File: config.mk
export PLATFORM = ihp-sg13g2
export DESIGN_NAME = fifo_burst_drain_flat
export DESIGN_NICKNAME = d
export VERILOG_FILES = /design/src/rtl/fifo_burst_drain_if.sv /design/src/rtl/fifo_burst_drain.sv /design/src/flat_wrapper.sv
export SDC_FILE = /design/constraint.sdc
export NUM_CORES = 1
export LEC_CHECK = 0
export BUFFER_PORTS_ARGS = -buffer_cell sg13g2_buf_2
export CAP_MARGIN = 25
export CORE_UTILIZATION = 30
export CTS_CLUSTER_SIZE = 6
export DETAILED_ROUTE_END_ITERATION = 6
export GPL_TIMING_DRIVEN = 0
export PLACE_DENSITY_LB_ADDON = 0.3
export SYNTH_ARGS = -nofsm -noshare
export SYNTH_HDL_FRONTEND = slang
export SYNTH_SLANG_ARGS = --single-unit
export TNS_END_PERCENT = 30
File: constraint.sdc
create_clock -name clk -period 4.2 [get_ports clk]
set_clock_uncertainty 0.2 [all_clocks]
set_input_delay 0.21 -clock clk [delete_from_list [all_inputs] [get_ports clk]]
set_output_delay 0.21 -clock clk [all_outputs]
set_load 0.03 [all_outputs]
File: src/rtl/fifo_burst_drain_if.sv
// FIFO read-side and output-stream signals of fifo_burst_drain.
// master = drain controller, slave = FIFO plus stream consumer.
interface fifo_burst_drain_if #(
    parameter int unsigned fifo_ptr  = 4,
    parameter int unsigned fifo_data = 32
);
    localparam int unsigned CW = fifo_ptr + 1;

    logic [CW-1:0]        data_avail;
    logic                 fifo_empty;
    logic [fifo_data-1:0] read_data;
    logic                 ren;
    logic                 flush;
    logic                 m_valid;
    logic                 m_ready;
    logic [fifo_data-1:0] m_data;
    logic                 m_last;
    logic                 busy;

    modport master (
        input  data_avail, fifo_empty, read_data, flush, m_ready,
        output ren, m_valid, m_data, m_last, busy
    );

    modport slave (
        output data_avail, fifo_empty, read_data, flush, m_ready,
        input  ren, m_valid, m_data, m_last, busy
    );
endinterface

File: src/rtl/fifo_burst_drain.sv
// Burst read controller behind a synchronous FIFO with a 2-entry skid buffer.
// Optional idle-timeout partial-burst flush: define FIFO_BURST_TIMEOUT_EN.
module fifo_burst_drain #(
    parameter int unsigned fifo_ptr  = 4,
    parameter int unsigned fifo_data = 32,
    parameter int unsigned BURST_LEN = 4,
    parameter int unsigned TIMEOUT   = 64
) (
    input  logic               clk,
    input  logic               rstb,
    fifo_burst_drain_if.master bus
);
    localparam int unsigned   CW    = fifo_ptr + 1;
    localparam logic [CW-1:0] BURST = CW'(BURST_LEN);

    if (BURST_LEN < 1 || BURST_LEN > (1 << fifo_ptr) || TIMEOUT < 1) begin : g_bad_cfg
        $error("fifo_burst_drain: BURST_LEN must be 1..2^fifo_ptr and TIMEOUT >= 1");
    end

    typedef enum logic [1:0] {
        IDLE  = 2'd0,
        DRAIN = 2'd1,
        TAIL  = 2'd2
    } state_t;

    state_t         state, state_n;
    logic [CW-1:0]  target, target_n;
    logic [CW-1:0]  issued, issued_n;
    logic           flush_req, flush_req_n;
    logic           busy;
    logic           start;
    logic           pend, pend_last;
    logic           last_issue;
    logic           ren_c;
    logic           pop;
    logic           tmo_hit;
    logic [1:0]     occ;

    logic                 head_valid, head_last;
    logic [fifo_data-1:0] head_data;
    logic                 tail_valid, tail_last;
    logic [fifo_data-1:0] tail_data;

    assign occ        = 2'(head_valid) + 2'(tail_valid);
    assign pop        = head_valid & bus.m_ready;
    assign last_issue = (issued + CW'(1)) == target;

    // Read only when the word will have a skid slot on arrival; m_ready feeds ren combinationally.
    assign ren_c = (state == DRAIN) & ~bus.fifo_empty & (issued < target)
                 & ((3'(occ) + 3'(pend)) < (3'd2 + 3'(pop)));

    always_comb begin
        state_n     = state;
        target_n    = target;
        issued_n    = issued;
        flush_req_n = flush_req;
        start       = 1'b0;
        case (state)
            IDLE: begin
                start       = (bus.data_avail >= BURST) | (flush_req & ~bus.fifo_empty) | tmo_hit;
                flush_req_n = (flush_req | bus.flush) & ~bus.fifo_empty;
                if (start) begin
                    state_n     = DRAIN;
                    target_n    = (bus.data_avail < BURST) ? bus.data_avail : BURST;
                    issued_n    = '0;
                    flush_req_n = 1'b0;
                end
            end
            DRAIN: begin
                if (ren_c) issued_n = issued + CW'(1);
                if (issued_n == target) state_n = TAIL;
            end
            TAIL: begin
                if (!pend && (occ == 2'(pop))) state_n = IDLE;
            end
            default: state_n = IDLE;
        endcase
    end

    always_ff @(posedge clk or negedge rstb) begin
        if (!rstb) begin
            state     <= IDLE;
            target    <= '0;
            issued    <= '0;
            flush_req <= 1'b0;
            busy      <= 1'b0;
            pend      <= 1'b0;
            pend_last <= 1'b0;
        end else begin
            state     <= state_n;
            target    <= target_n;
            issued    <= issued_n;
            flush_req <= flush_req_n;
            busy      <= (state_n != IDLE);
            pend      <= ren_c;
            pend_last <= ren_c & last_issue;
        end
    end

    // Skid buffer: head drives the stream, tail holds the word that landed during a stall.
    always_ff @(posedge clk or negedge rstb) begin
        if (!rstb) begin
            head_valid <= 1'b0;
            head_last  <= 1'b0;
            head_data  <= '0;
            tail_valid <= 1'b0;
            tail_last  <= 1'b0;
            tail_data  <= '0;
        end else if (pop) begin
            if (tail_valid) begin
                head_valid <= 1'b1;
                head_last  <= tail_last;
                head_data  <= tail_data;
                tail_valid <= pend;
                if (pend) begin
                    tail_last <= pend_last;
                    tail_data <= bus.read_data;
                end
            end else begin
                head_valid <= pend;
                head_last  <= pend & pend_last;
                if (pend) head_data <= bus.read_data;
            end
        end else if (pend) begin
            if (!head_valid) begin
                head_valid <= 1'b1;
                head_last  <= pend_last;
                head_data  <= bus.read_data;
            end else begin
                tail_valid <= 1'b1;
                tail_last  <= pend_last;
                tail_data  <= bus.read_data;
            end
        end
    end

`ifdef FIFO_BURST_TIMEOUT_EN
    localparam int unsigned TW = $clog2(TIMEOUT + 1);

    logic [TW-1:0] tmo_cnt;
    logic          tmo_run;

    // Partial bursts waiting in IDLE are forced out after TIMEOUT cycles.
    assign tmo_run = (state == IDLE) & ~bus.fifo_empty & (bus.data_avail < BURST);
    assign tmo_hit = tmo_run & (tmo_cnt == TW'(TIMEOUT - 1));

    always_ff @(posedge clk or negedge rstb) begin
        if (!rstb) begin
            tmo_cnt <= '0;
        end else if (!tmo_run || tmo_hit) begin
            tmo_cnt <= '0;
        end else begin
            tmo_cnt <= tmo_cnt + TW'(1);
        end
    end
`else
    assign tmo_hit = 1'b0;
`endif

    assign bus.ren     = ren_c;
    assign bus.m_valid = head_valid;
    assign bus.m_data  = head_data;
    assign bus.m_last  = head_last;
    assign bus.busy    = busy;

endmodule

File: src/flat_wrapper.sv
// flat-port wrapper written by rule: the top's interface ports become plain ports
module fifo_burst_drain_flat 
#(
    parameter int unsigned fifo_ptr  = 4,
    parameter int unsigned fifo_data = 32,
    parameter int unsigned BURST_LEN = 4,
    parameter int unsigned TIMEOUT   = 64
)
  (clk, rstb, bus_data_avail, bus_fifo_empty, bus_read_data, bus_flush, bus_m_ready, bus_ren, bus_m_valid, bus_m_data, bus_m_last, bus_busy);
  fifo_burst_drain_if #(.fifo_ptr(fifo_ptr), .fifo_data(fifo_data)) bus_i ();
  input  logic clk;
  input  logic rstb;
  input wire logic [$bits(bus_i.data_avail)-1:0] bus_data_avail;
  input wire logic [$bits(bus_i.fifo_empty)-1:0] bus_fifo_empty;
  input wire logic [$bits(bus_i.read_data)-1:0] bus_read_data;
  input wire logic [$bits(bus_i.flush)-1:0] bus_flush;
  input wire logic [$bits(bus_i.m_ready)-1:0] bus_m_ready;
  output wire logic [$bits(bus_i.ren)-1:0] bus_ren;
  output wire logic [$bits(bus_i.m_valid)-1:0] bus_m_valid;
  output wire logic [$bits(bus_i.m_data)-1:0] bus_m_data;
  output wire logic [$bits(bus_i.m_last)-1:0] bus_m_last;
  output wire logic [$bits(bus_i.busy)-1:0] bus_busy;
  assign bus_i.data_avail = bus_data_avail;
  assign bus_i.fifo_empty = bus_fifo_empty;
  assign bus_i.read_data = bus_read_data;
  assign bus_i.flush = bus_flush;
  assign bus_i.m_ready = bus_m_ready;
  assign bus_ren = bus_i.ren;
  assign bus_m_valid = bus_i.m_valid;
  assign bus_m_data = bus_i.m_data;
  assign bus_m_last = bus_i.m_last;
  assign bus_busy = bus_i.busy;
  fifo_burst_drain #(.fifo_ptr(fifo_ptr), .fifo_data(fifo_data), .BURST_LEN(BURST_LEN), .TIMEOUT(TIMEOUT)) u_core (.clk(clk), .rstb(rstb), .bus(bus_i));
endmodule
==> metrics, run 1 <==
status complete, but fails checks; failing checks fanout limit; Worst Path Required 3790 ps; gp weighted congestion 0.494; pre-CTS WS 2490 ps; multi-input logic area 0.00261 sq mm; Layout Nets 571; core area 0.0221 sq mm; Hold Violations, Final 0; number of global-route vias before repair 3378; drt pass-1 iters 4; startpoint types primary input; TNS Setup 0 ps; Seq pwr share 0.495; Via density 5.67; Peak VDD IR 2630 uV; clock sinks 82; clock-pin slew on the worst setup and hold paths 30 ps; syn_nets 403; Worst Path Arrival 1530 ps; Post-Syn Instances 361; DPL Wire Length 11200 um; inserted tap cell count 0; Net Sw Frac 0.257; # IOs 78; largest net degree at the start of global routing 17; chip height 186 um; hold crit path type in2reg; cell area after synthesis 0.00683 sq mm; per-cell routed wire length 27.6 um; Setup CP Type in2out; # resized after CTS 0; placed cell area 0.00776 sq mm; initial antenna violation count 0; crit end category output port; Gate power share 0.249; pwr/cell area 359 mW/mm^2; cell internal pwr 2460 uW; Yosys top cell area share 0.589; design area 0.00923 sq mm; fraction of layout cells with a size suffix above 1 0.190; Initial Utilization 0.308; crit share post-route 0.462; Root Buffer buf_8; top cells by area, synth dfrbpq_1, mux2_1, a21oi_1; register area 0.00402 sq mm; H-tree levels 4; dominant cell type by area after synthesis dfrbpq_1; All-Layer GR Usage 0.0604; Yosys cell types 27; routed vias 3065; unrepaired setup endpoints after global routing false; DRT iter0 DRCs 88; CTS Hold Buffers Added 39; ant diodes 0; fillers 1319; register area share after synthesis 0.589; port bufs 77; Max FO, Critical Path 5; Die ar. 0.0345 sq mm; cts bufs inserted 17; Clk pwr share 0.256; max-fanout violation count 1; die width 186 um; max-cap violations 0; Post-CTS Setup Inserts 0; final slew viol count 0; P_leak 0.880 uW; CTS Buffer Depth 2; gr ovfl total 0; syn avg cell area 18.9 sq um; Warnings, synthesis 1; DR DRC count 0; worst slew pin tran 294 ps; final worst slack 2260 ps; Final ANT Viol Nets 0; Final Setup Violations 0; f_max 515 MHz; clock latency on the worst-skew pair 300 ps; Min Hold Slack 19.1 ps; final wirelength 14900 um; Max-slew headroom 0.883; first-pass GRT wire length 22900 um; TritonCTS clock tree done; reported net switching power 850 uW; final critical-path required period 1940 ps; Syn-to-layout area delta 35.2%; site row count 39; Synth Register Bits 82
[per-layer routing]
layer,track usage,routed length (um),vias up
Metal1,-,-,1658
Metal2,0.148,8040,1387
Metal5,0,7,-
Metal4,0,70,2
Metal3,0.0983,6810,18
[cell type report]
| class | instances | area share |
|---|---|---|
| inverter | 8 | 0.00472 |
| buffer | 19 | 0.0169 |
| sequential | 82 | 0.435 |
| clock buffer | 17 | 0.0812 |
| multi-input combinational | 252 | 0.283 |
| timing repair buffer | 149 | 0.171 |
| clock inverter | 14 | 0.00826 |
[state kept, by name, indices dropped and copies added, names as in the netlist, 2 cells and up]
register,cells
u_core.bus.m_data,32
u_core.state,2
u_core.issued,5
u_core.tail_data,32
u_core.target,3
[kinds of logic after synthesis]
family,count (synthesis),synth area share
AND/OR/NAND/NOR,123,0.153
AO/OA/AOI/OAI,89,0.124
flip-flops,82,0.589
multiplexers,38,0.102
buffers and inverters,27,0.0292
XOR/XNOR,2,0.00425
[placed cells by master (no fill, tap or decap), types with 3 or more instances in the layout]
cell type	n
buf_16	16
a21oi_1	70
dfrbpq_1	82
nor3_1	7
buf_2	78
nand2b_1	3
buf_1	50
nor2_1	42
mux2_1	36
dlygate4sd3_1	39
nor2b_1	4
nand2_1	16
o21ai_1	10
nand3_1	6
and2_1	38
a21o_1	5
inv_1	22
[synth_stat cells]
master    number
dfrbpq_1      82
a21oi_1       70
nor2_1        42
and2_1        38
mux2_1        36
buf_1         17
nand2_1       16
o21ai_1       10
inv_1          8
nor3_1         7
nand3_1        6
a21o_1         5
nor2b_1        4
nand2b_1       3
a221oi_1       2
mux2_2         2
nand3b_1       2
xor2_1         2
a21oi_2        1
a22oi_1        1
buf_2          1
buf_8          1
nand4_1        1
nor2_2         1
nor2b_2        1
nor4_2         1
or3_2          1
[power by group through the flow]
stage / sequential [uW] / combinational [uW] / clock, uW
floorplan: 1760 / 392 / 0
global placement: 1650 / 769 / 0
detailed placement: 1650 / 817 / 0
CTS: 1640 / 843 / 861
global route: 1670 / 913 / 893
finish: 1640 / 826 / 846
[worst max-delay path, stage by stage]
cell	delay, ps
dlygate4sd3_1	360
buf_2	110
nand3b_1	80
nand3_1	140
nor4_2	280
nand2_1	170
inv_1	70
buf_2	120
[path summary, 6_finish.rpt]
kind                                     from               endpoint  slack, ps  depth (start not counted)
hold reg to reg              u_core.issued[4]       u_core.issued[4]         70                          1
hold / removal              bus_data_avail[2]       u_core.target[2]         20                          4
setup reg to reg           u_core.bus.m_valid  u_core.bus.m_data[17]       2510                          9
min in group asynchronous                rstb       u_core.pend_last         50                          2
setup / recovery                  bus_m_ready                bus_ren       2260                          8
max in group asynchronous                rstb   u_core.tail_data[31]       3010                          5
[stage by stage]
step           total power, uW  std cells   util
2_1_floorplan             2160        361      -
3_3_place_gp              2420        438  0.340
3_5_place_dp              2470        471  0.351
4_1_cts                   3350        541  0.417
5_1_grt                   3470        541  0.417
6_report                  3310        541  0.417
Note: power is estimated with default switching activity, not from simulation.
==> run 2, diff against run 1 <==
==> constraint.sdc (replaced) <==
create_clock -name clk -period 1.95 [get_ports clk]
set_clock_uncertainty 0.2 [all_clocks]
set_input_delay 0.0975 -clock clk [delete_from_list [all_inputs] [get_ports clk]]
set_output_delay 0.0975 -clock clk [all_outputs]
set_load 0.03 [all_outputs]
==> metrics, run 2 (synthesis results as in run 1) <==
Max-slew headroom 0.889 (+0.00585); clock sinks 82 (unchanged); Via density 5.62 (-0.77%); DPL Wire Length 11200 um (unchanged); largest net degree at the start of global routing 17 (unchanged); Hold Violations, Final 0 (unchanged); routed vias 3064 (-0.033%); status complete, but fails checks; Power, Total 7140 uW (+120%); Initial Utilization 0.308 (unchanged); max-fanout violation count 1 (unchanged); gp weighted congestion 0.494 (unchanged); All-Layer GR Usage 0.0606 (+0.000201); H-tree levels 4 (unchanged); commonest non-fill, non-tap cell in the layout dfrbpq_1; Min Hold Slack 73.9 ps (+54.8 ps); crit share post-route 0.915; core area 0.0221 sq mm (unchanged); Gate power share 0.250 (about the same); Peak VDD IR 5670 uV (+120%); final critical-path required period 1780 ps; Net Sw Frac 0.257 (about the same); worst r2r dst u_core.bus.m_data[17]; Max FO, Critical Path 8 (+3); crit end category output port; DR DRC count 0 (unchanged); f_max 560 MHz; number of global-route vias before repair 3407 (+0.86%); failing checks fanout limit; max-cap violations 0 (unchanged); # IOs 78 (unchanged); CP Cell Sequence buf_8 -> buf_1 -> inv_1 -> a221oi_1 -> nor4_2 -> nand2_1 -> inv_1 -> buf_2; port bufs 77 (unchanged); CP startpoint u_core.issued[1]; DRT iter0 DRCs 92 (+4.5%); unrepaired setup endpoints after global routing false; reported net switching power 1830 uW (+120%); Worst Path Arrival 1490 ps (-40 ps); drt pass-1 iters 4 (unchanged); final wirelength 14900 um (about the same); chip height 186 um (unchanged); TNS Setup 0 ps (unchanged); worst r2r src u_core.bus.m_valid; slowest CP cell nor4_2; pre-CTS WS 239 ps (-2250 ps); Final Setup Violations 0 (unchanged); Setup CP Type reg2out; inserted tap cell count 0 (unchanged); clock latency on the worst-skew pair 300 ps (about the same); setup slack, reg-to-reg 260 ps (-2250 ps); ant diodes 0 (unchanged); commonest non-fill, non-tap cells in the layout dfrbpq_1, buf_2, a21oi_1; hold crit path type reg2reg; cells on worst reg2reg path 9 (unchanged); fillers 1314 (-0.38%); final slew viol count 0 (unchanged); critical path capture point bus_ren; Clk pwr share 0.255 (about the same); clock-pin slew on the worst setup and hold paths 30 ps (about the same); CTS Buffer Depth 2 (unchanged); cts bufs inserted 17 (unchanged); site row count 39 (unchanged); Crit path top cell by count inv_1; final worst slack 166 ps (-2090 ps); Worst Path Required 1650 ps (-2140 ps); non-filler instance count after layout 545 (+0.74%); die width 186 um (unchanged); CP max stage delay 220 ps (-140 ps); per-cell routed wire length 27.4 um (-0.66%); initial antenna violation count 0 (unchanged); first-pass GRT wire length 23000 um (+0.47%); P_leak 0.878 uW (-0.27%); cell internal pwr 5300 uW (+120%); Die ar. 0.0345 sq mm (unchanged); fraction of layout cells with a size suffix above 1 0.189 (-0.00140); worst slew pin tran 279 ps (-14.7 ps); gr ovfl total 0 (unchanged); Syn-to-layout area delta 36.1%; Final ANT Viol Nets 0 (unchanged); pwr/cell area 768 mW/mm^2 (+110%); Root Buffer buf_8; startpoint types flip-flop; Seq pwr share 0.495 (about the same); Layout Nets 575 (+0.70%); TritonCTS clock tree done; Post-CTS Setup Inserts 0 (unchanged); dpl cells 471 (unchanged)
-- run 2: cell types whose count changed in the layout (fill, tap and decap cells not counted), sizes merged --
cell,change
dlygate4sd3,+4
-- run 2: final cells by class --
type,count,area (sq um),share of cell area
Buffer,19,156,0.0168
Timing Repair Buffer,153,1640,0.177
Inverter,8,43.5,0.00469
Sequential cell,82,4020,0.432
Clock inverter,14,76.2,0.00820
Clock buffer,17,749,0.0806
Multi-Input combinational cell,252,2610,0.281
-- run 2: power groups by stage --
stage | Combinational [uW] | Sequential, uW | Clock, uW
2_1_floorplan | 844 | 3800 | 0
5_1_grt | 1970 | 3590 | 1920
4_1_cts | 1820 | 3540 | 1850
3_3_place_gp | 1660 | 3550 | 0
6_report | 1780 | 3530 | 1820
3_5_place_dp | 1760 | 3550 | 0
-- run 2: layer usage --
| layer | track usage | routed length [um] | up-vias |
|---|---|---|---|
| Metal1 | - | - | 1666 |
| Metal2 | 0.148 | 8030 | 1380 |
| Metal3 | 0.0989 | 6840 | 16 |
| Metal4 | 0 | 66 | 2 |
| Metal5 | 0 | 7 | - |
-- run 2: per-stage QoR --
| step | instance area [sq um] | util |
|---|---|---|
| finish | 9290 | 0.420 |
| global route | 9290 | 0.420 |
| CTS | 9290 | 0.420 |
| detailed placement | 7760 | 0.351 |
| global placement | 7520 | 0.340 |
| floorplan | 6830 | - |
-- run 2: repair_timing --
| item | 4_1_cts | 5_1_grt |
|---|---|---|
| hold buffers | 43 | 0 |
| endpoints found under the hold margin | 73 | 0 |
| gates resized for setup | 0 | 0 |
-- run 2: worst min-delay path by stage --
stage,startpoint,endpoint,slack (ps),cells past startpoint
floorplan,rstb,u_core.bus.busy,-5,0
detailed placement,u_core.issued[4],u_core.issued[4],70,1
CTS,u_core.issued[4],u_core.issued[4],80,1
finish,u_core.issued[4],u_core.issued[4],70,1
global route,u_core.issued[4],u_core.issued[4],90,1
global placement,bus_flush,u_core.flush_req,70,3
-- run 2: worst max-delay path, delay by kind of cell, from the launching register on --
family                 cells  cell delay [ps]
buffers and inverters      5              510
AND/OR/NAND/NOR            2              390
flip-flops                 1              180
AO/OA/AOI/OAI              1              100
==> run 3, diff against run 2 <==
--- a/config.mk
+++ b/config.mk
@@ -5,8 +5,11 @@
 export SDC_FILE = /design/constraint.sdc
 export NUM_CORES = 1
 export LEC_CHECK = 0
+export ABC_AREA = 1
 export BUFFER_PORTS_ARGS = -buffer_cell sg13g2_buf_2
 export CAP_MARGIN = 25
+export CELL_PAD_IN_SITES_DETAIL_PLACEMENT = 0
+export CELL_PAD_IN_SITES_GLOBAL_PLACEMENT = 1
 export CORE_UTILIZATION = 30
 export CTS_CLUSTER_SIZE = 6
 export DETAILED_ROUTE_END_ITERATION = 6
==> metrics, run 3 <==
status complete, but fails checks; failing checks fanout limit; top cells by area, synth dfrbpq_1, mux2_1, a22oi_1; Synth Register Bits 82 (unchanged); Via density 5.60 (-0.40%); Hold Crit Start bus_data_avail[4]; DPL Wire Length 11000 um (-1.3%); Commonest cells post-synth dfrbpq_1, inv_1, nand2_1; Layout Nets 579 (+0.70%); fraction of layout cells with a size suffix above 1 0.195 (+0.00591); per-cell routed wire length 26.9 um (-2.0%); clock sinks 82 (unchanged); chip height 184 um (-0.78%); cts bufs inserted 17 (unchanged); total length of routed Metal4 wires 113 um (+71%); number of global-route vias before repair 3425 (+0.53%); Warnings, synthesis 1 (unchanged); critical path's top delay family buffers and inverters; routed vias 3074 (+0.33%); syn_nets 410 (+1.7%); Hold Violations, Final 0 (unchanged); CP startpoint u_core.bus.m_valid; max-cap violations 0 (unchanged); unrepaired setup endpoints after global routing false; crit end category flip-flop; port bufs 77 (unchanged); Metal3 routed WL 6930 um (+1.4%); Power, Total 4100 uW (-43%); Initial Utilization 0.305 (-0.00297); Worst Path Arrival 1680 ps (+190 ps); DRT iter0 DRCs 157 (+71%); max-fanout violation count 1 (unchanged); Worst Path Required 1910 ps (+260 ps); gp weighted congestion 0.500 (+1.1%); site row count 39 (unchanged); H-tree levels 4 (unchanged); TritonCTS clock tree done; Final ANT Viol Nets 0 (unchanged); Final Setup Violations 0 (unchanged); # resized after CTS 0 (unchanged); Peak VDD IR 8780 uV (+55%); first-pass GRT wire length 22900 um (-0.60%); pwr/cell area 448 mW/mm^2 (-42%); final slew viol count 0 (unchanged); Max FO, Critical Path 8 (unchanged); DR DRC count 0 (unchanged); # IOs 78 (unchanged); multi-input logic area 0.00223 sq mm (-15%); worst r2r src u_core.bus.m_valid; Root Buffer buf_8; Yosys cell types 21 (-22%); core area 0.0219 sq mm (-0.96%); f_max 580 MHz (+3.4%); initial antenna violation count 0 (unchanged); Yosys top cell area share 0.600 (+0.0116); P_leak 0.861 uW (-2.0%); Post-Syn Instances 368 (+1.9%); syn avg cell area 18.2 sq um (-3.8%); gr ovfl total 0 (unchanged); top-count cell post-synth dfrbpq_1; startpoint types flip-flop; CP Cell Sequence nand2_1 -> nor2_1 -> inv_1 -> buf_1 -> buf_1 -> a21oi_1 -> a22oi_1; Main synth FF type dfrbpq_1; die width 184 um (-0.78%); All-Layer GR Usage 0.0603 (-0.000250); worst slew pin tran 270 ps (-8.76 ps); final critical-path required period 1730 ps (-59.0 ps); CP max stage delay 240 ps (+20 ps); slowest CP cell nor2_1; Syn-to-layout area delta 36.6%; ant diodes 0 (unchanged); largest net degree at the start of global routing 17 (unchanged); dominant cell type by area after synthesis dfrbpq_1; Die ar. 0.0340 sq mm (-1.6%); Max-slew headroom 0.892 (+0.00349); wl on Metal2 7720 um (-3.9%); commonest non-fill, non-tap cells in the layout dfrbpq_1, buf_2, inv_1; Setup CP Type reg2reg; register area 0.00402 sq mm (unchanged); clock-pin slew on the worst setup and hold paths 30 ps (about the same); clock latency on the worst-skew pair 300 ps (about the same); register area share after synthesis 0.600 (+0.0116); cell area after synthesis 0.00670 sq mm (-1.9%); hold crit path type in2reg; CTS Buffer Depth 2 (unchanged); worst path bufs/invs 3 (-2); commonest non-fill, non-tap cell in the layout dfrbpq_1; TNS Setup 0 ps (unchanged); final wirelength 14800 um (-1.2%); Crit path top cell by count buf_1; drt pass-1 iters 4 (unchanged); inserted tap cell count 0 (unchanged); crit share post-route 0.885 (-0.0302); fillers 1353 (+3.0%)
[run 3: cell count changes in the layout (fill, tap and decap cells not counted), sizes merged, moves of 5 or more]
cell,delta
a21oi,-34
nor2,-34
inv,+50
mux2,-6
buf,-6
nand3,+7
a22oi,+32
and2,-38
xnor2,+6
o21ai,+5
nand2,+38
[run 3: metal layers]
layer	part of all wire	vias up	GRT usage
Metal4	0.0077	0	0
Metal3	0.47	26	0.103
Metal5	0	-	0
Metal1	-	1648	-
Metal2	0.52	1400	0.143
[run 3: cells by family after synthesis]
| logic type | count (synthesis) | synth area share |
|---|---|---|
| AOI/OAI and AO/OA | 87 | 0.128 |
| and+or+nand+nor | 85 | 0.103 |
| DFF | 82 | 0.600 |
| buffers and inverters | 75 | 0.0675 |
| muxes | 32 | 0.0867 |
| xor gates and xnor gates | 7 | 0.0152 |
[run 3: worst paths after layout]
check	to	slack [ps]	depth (start not counted)
min	u_core.issued[4]	50	6
min in group asynchronous	u_core.target[2]	310	3
min reg2reg	u_core.bus.m_data[14]	90	2
max reg2reg	u_core.bus.m_data[24]	220	7
max in group asynchronous	u_core.bus.m_data[23]	600	5
max	u_core.bus.m_data[24]	220	7
[run 3: tightest hold or removal path, stage by stage]
cell,delay (ps)
buf_2,50
nor3_1,70
o21ai_1,50
inv_1,40
nor2_1,110
a21oi_1,80
[run 3: report_power, final]
part           switching (uW)  internal, uW
combinational            52.4          71.2
sequential               2.56          2160
clock                     564          1250
[run 3: stage by stage]
stage	setup WS (ps)	hold WS, ps	cells	util	area (sq um)
after floorplan	602	-5.49	368	-	6700
after global placement	320	69.0	445	0.337	7390
after detailed placement	256	71.9	474	0.347	7600
after CTS	239	44.3	549	0.417	9150
after global routing	48.2	86.3	549	0.417	9150
final	225	47.9	549	0.417	9150
[run 3: repair_timing]
item,4_1_cts,5_1_grt
hold buffers,44,0
endpoints found under the hold margin,79,0
setup buffers,0,0
[run 3: area by class of cell]
class / instances / share of cell area
clock buffer: 17 / 0.0819
timing repair buffer: 150 / 0.178
buffer: 17 / 0.0137
multi-input combinational: 211 / 0.243
clock inverter: 14 / 0.00833
sequential: 82 / 0.439
inverter: 58 / 0.0357
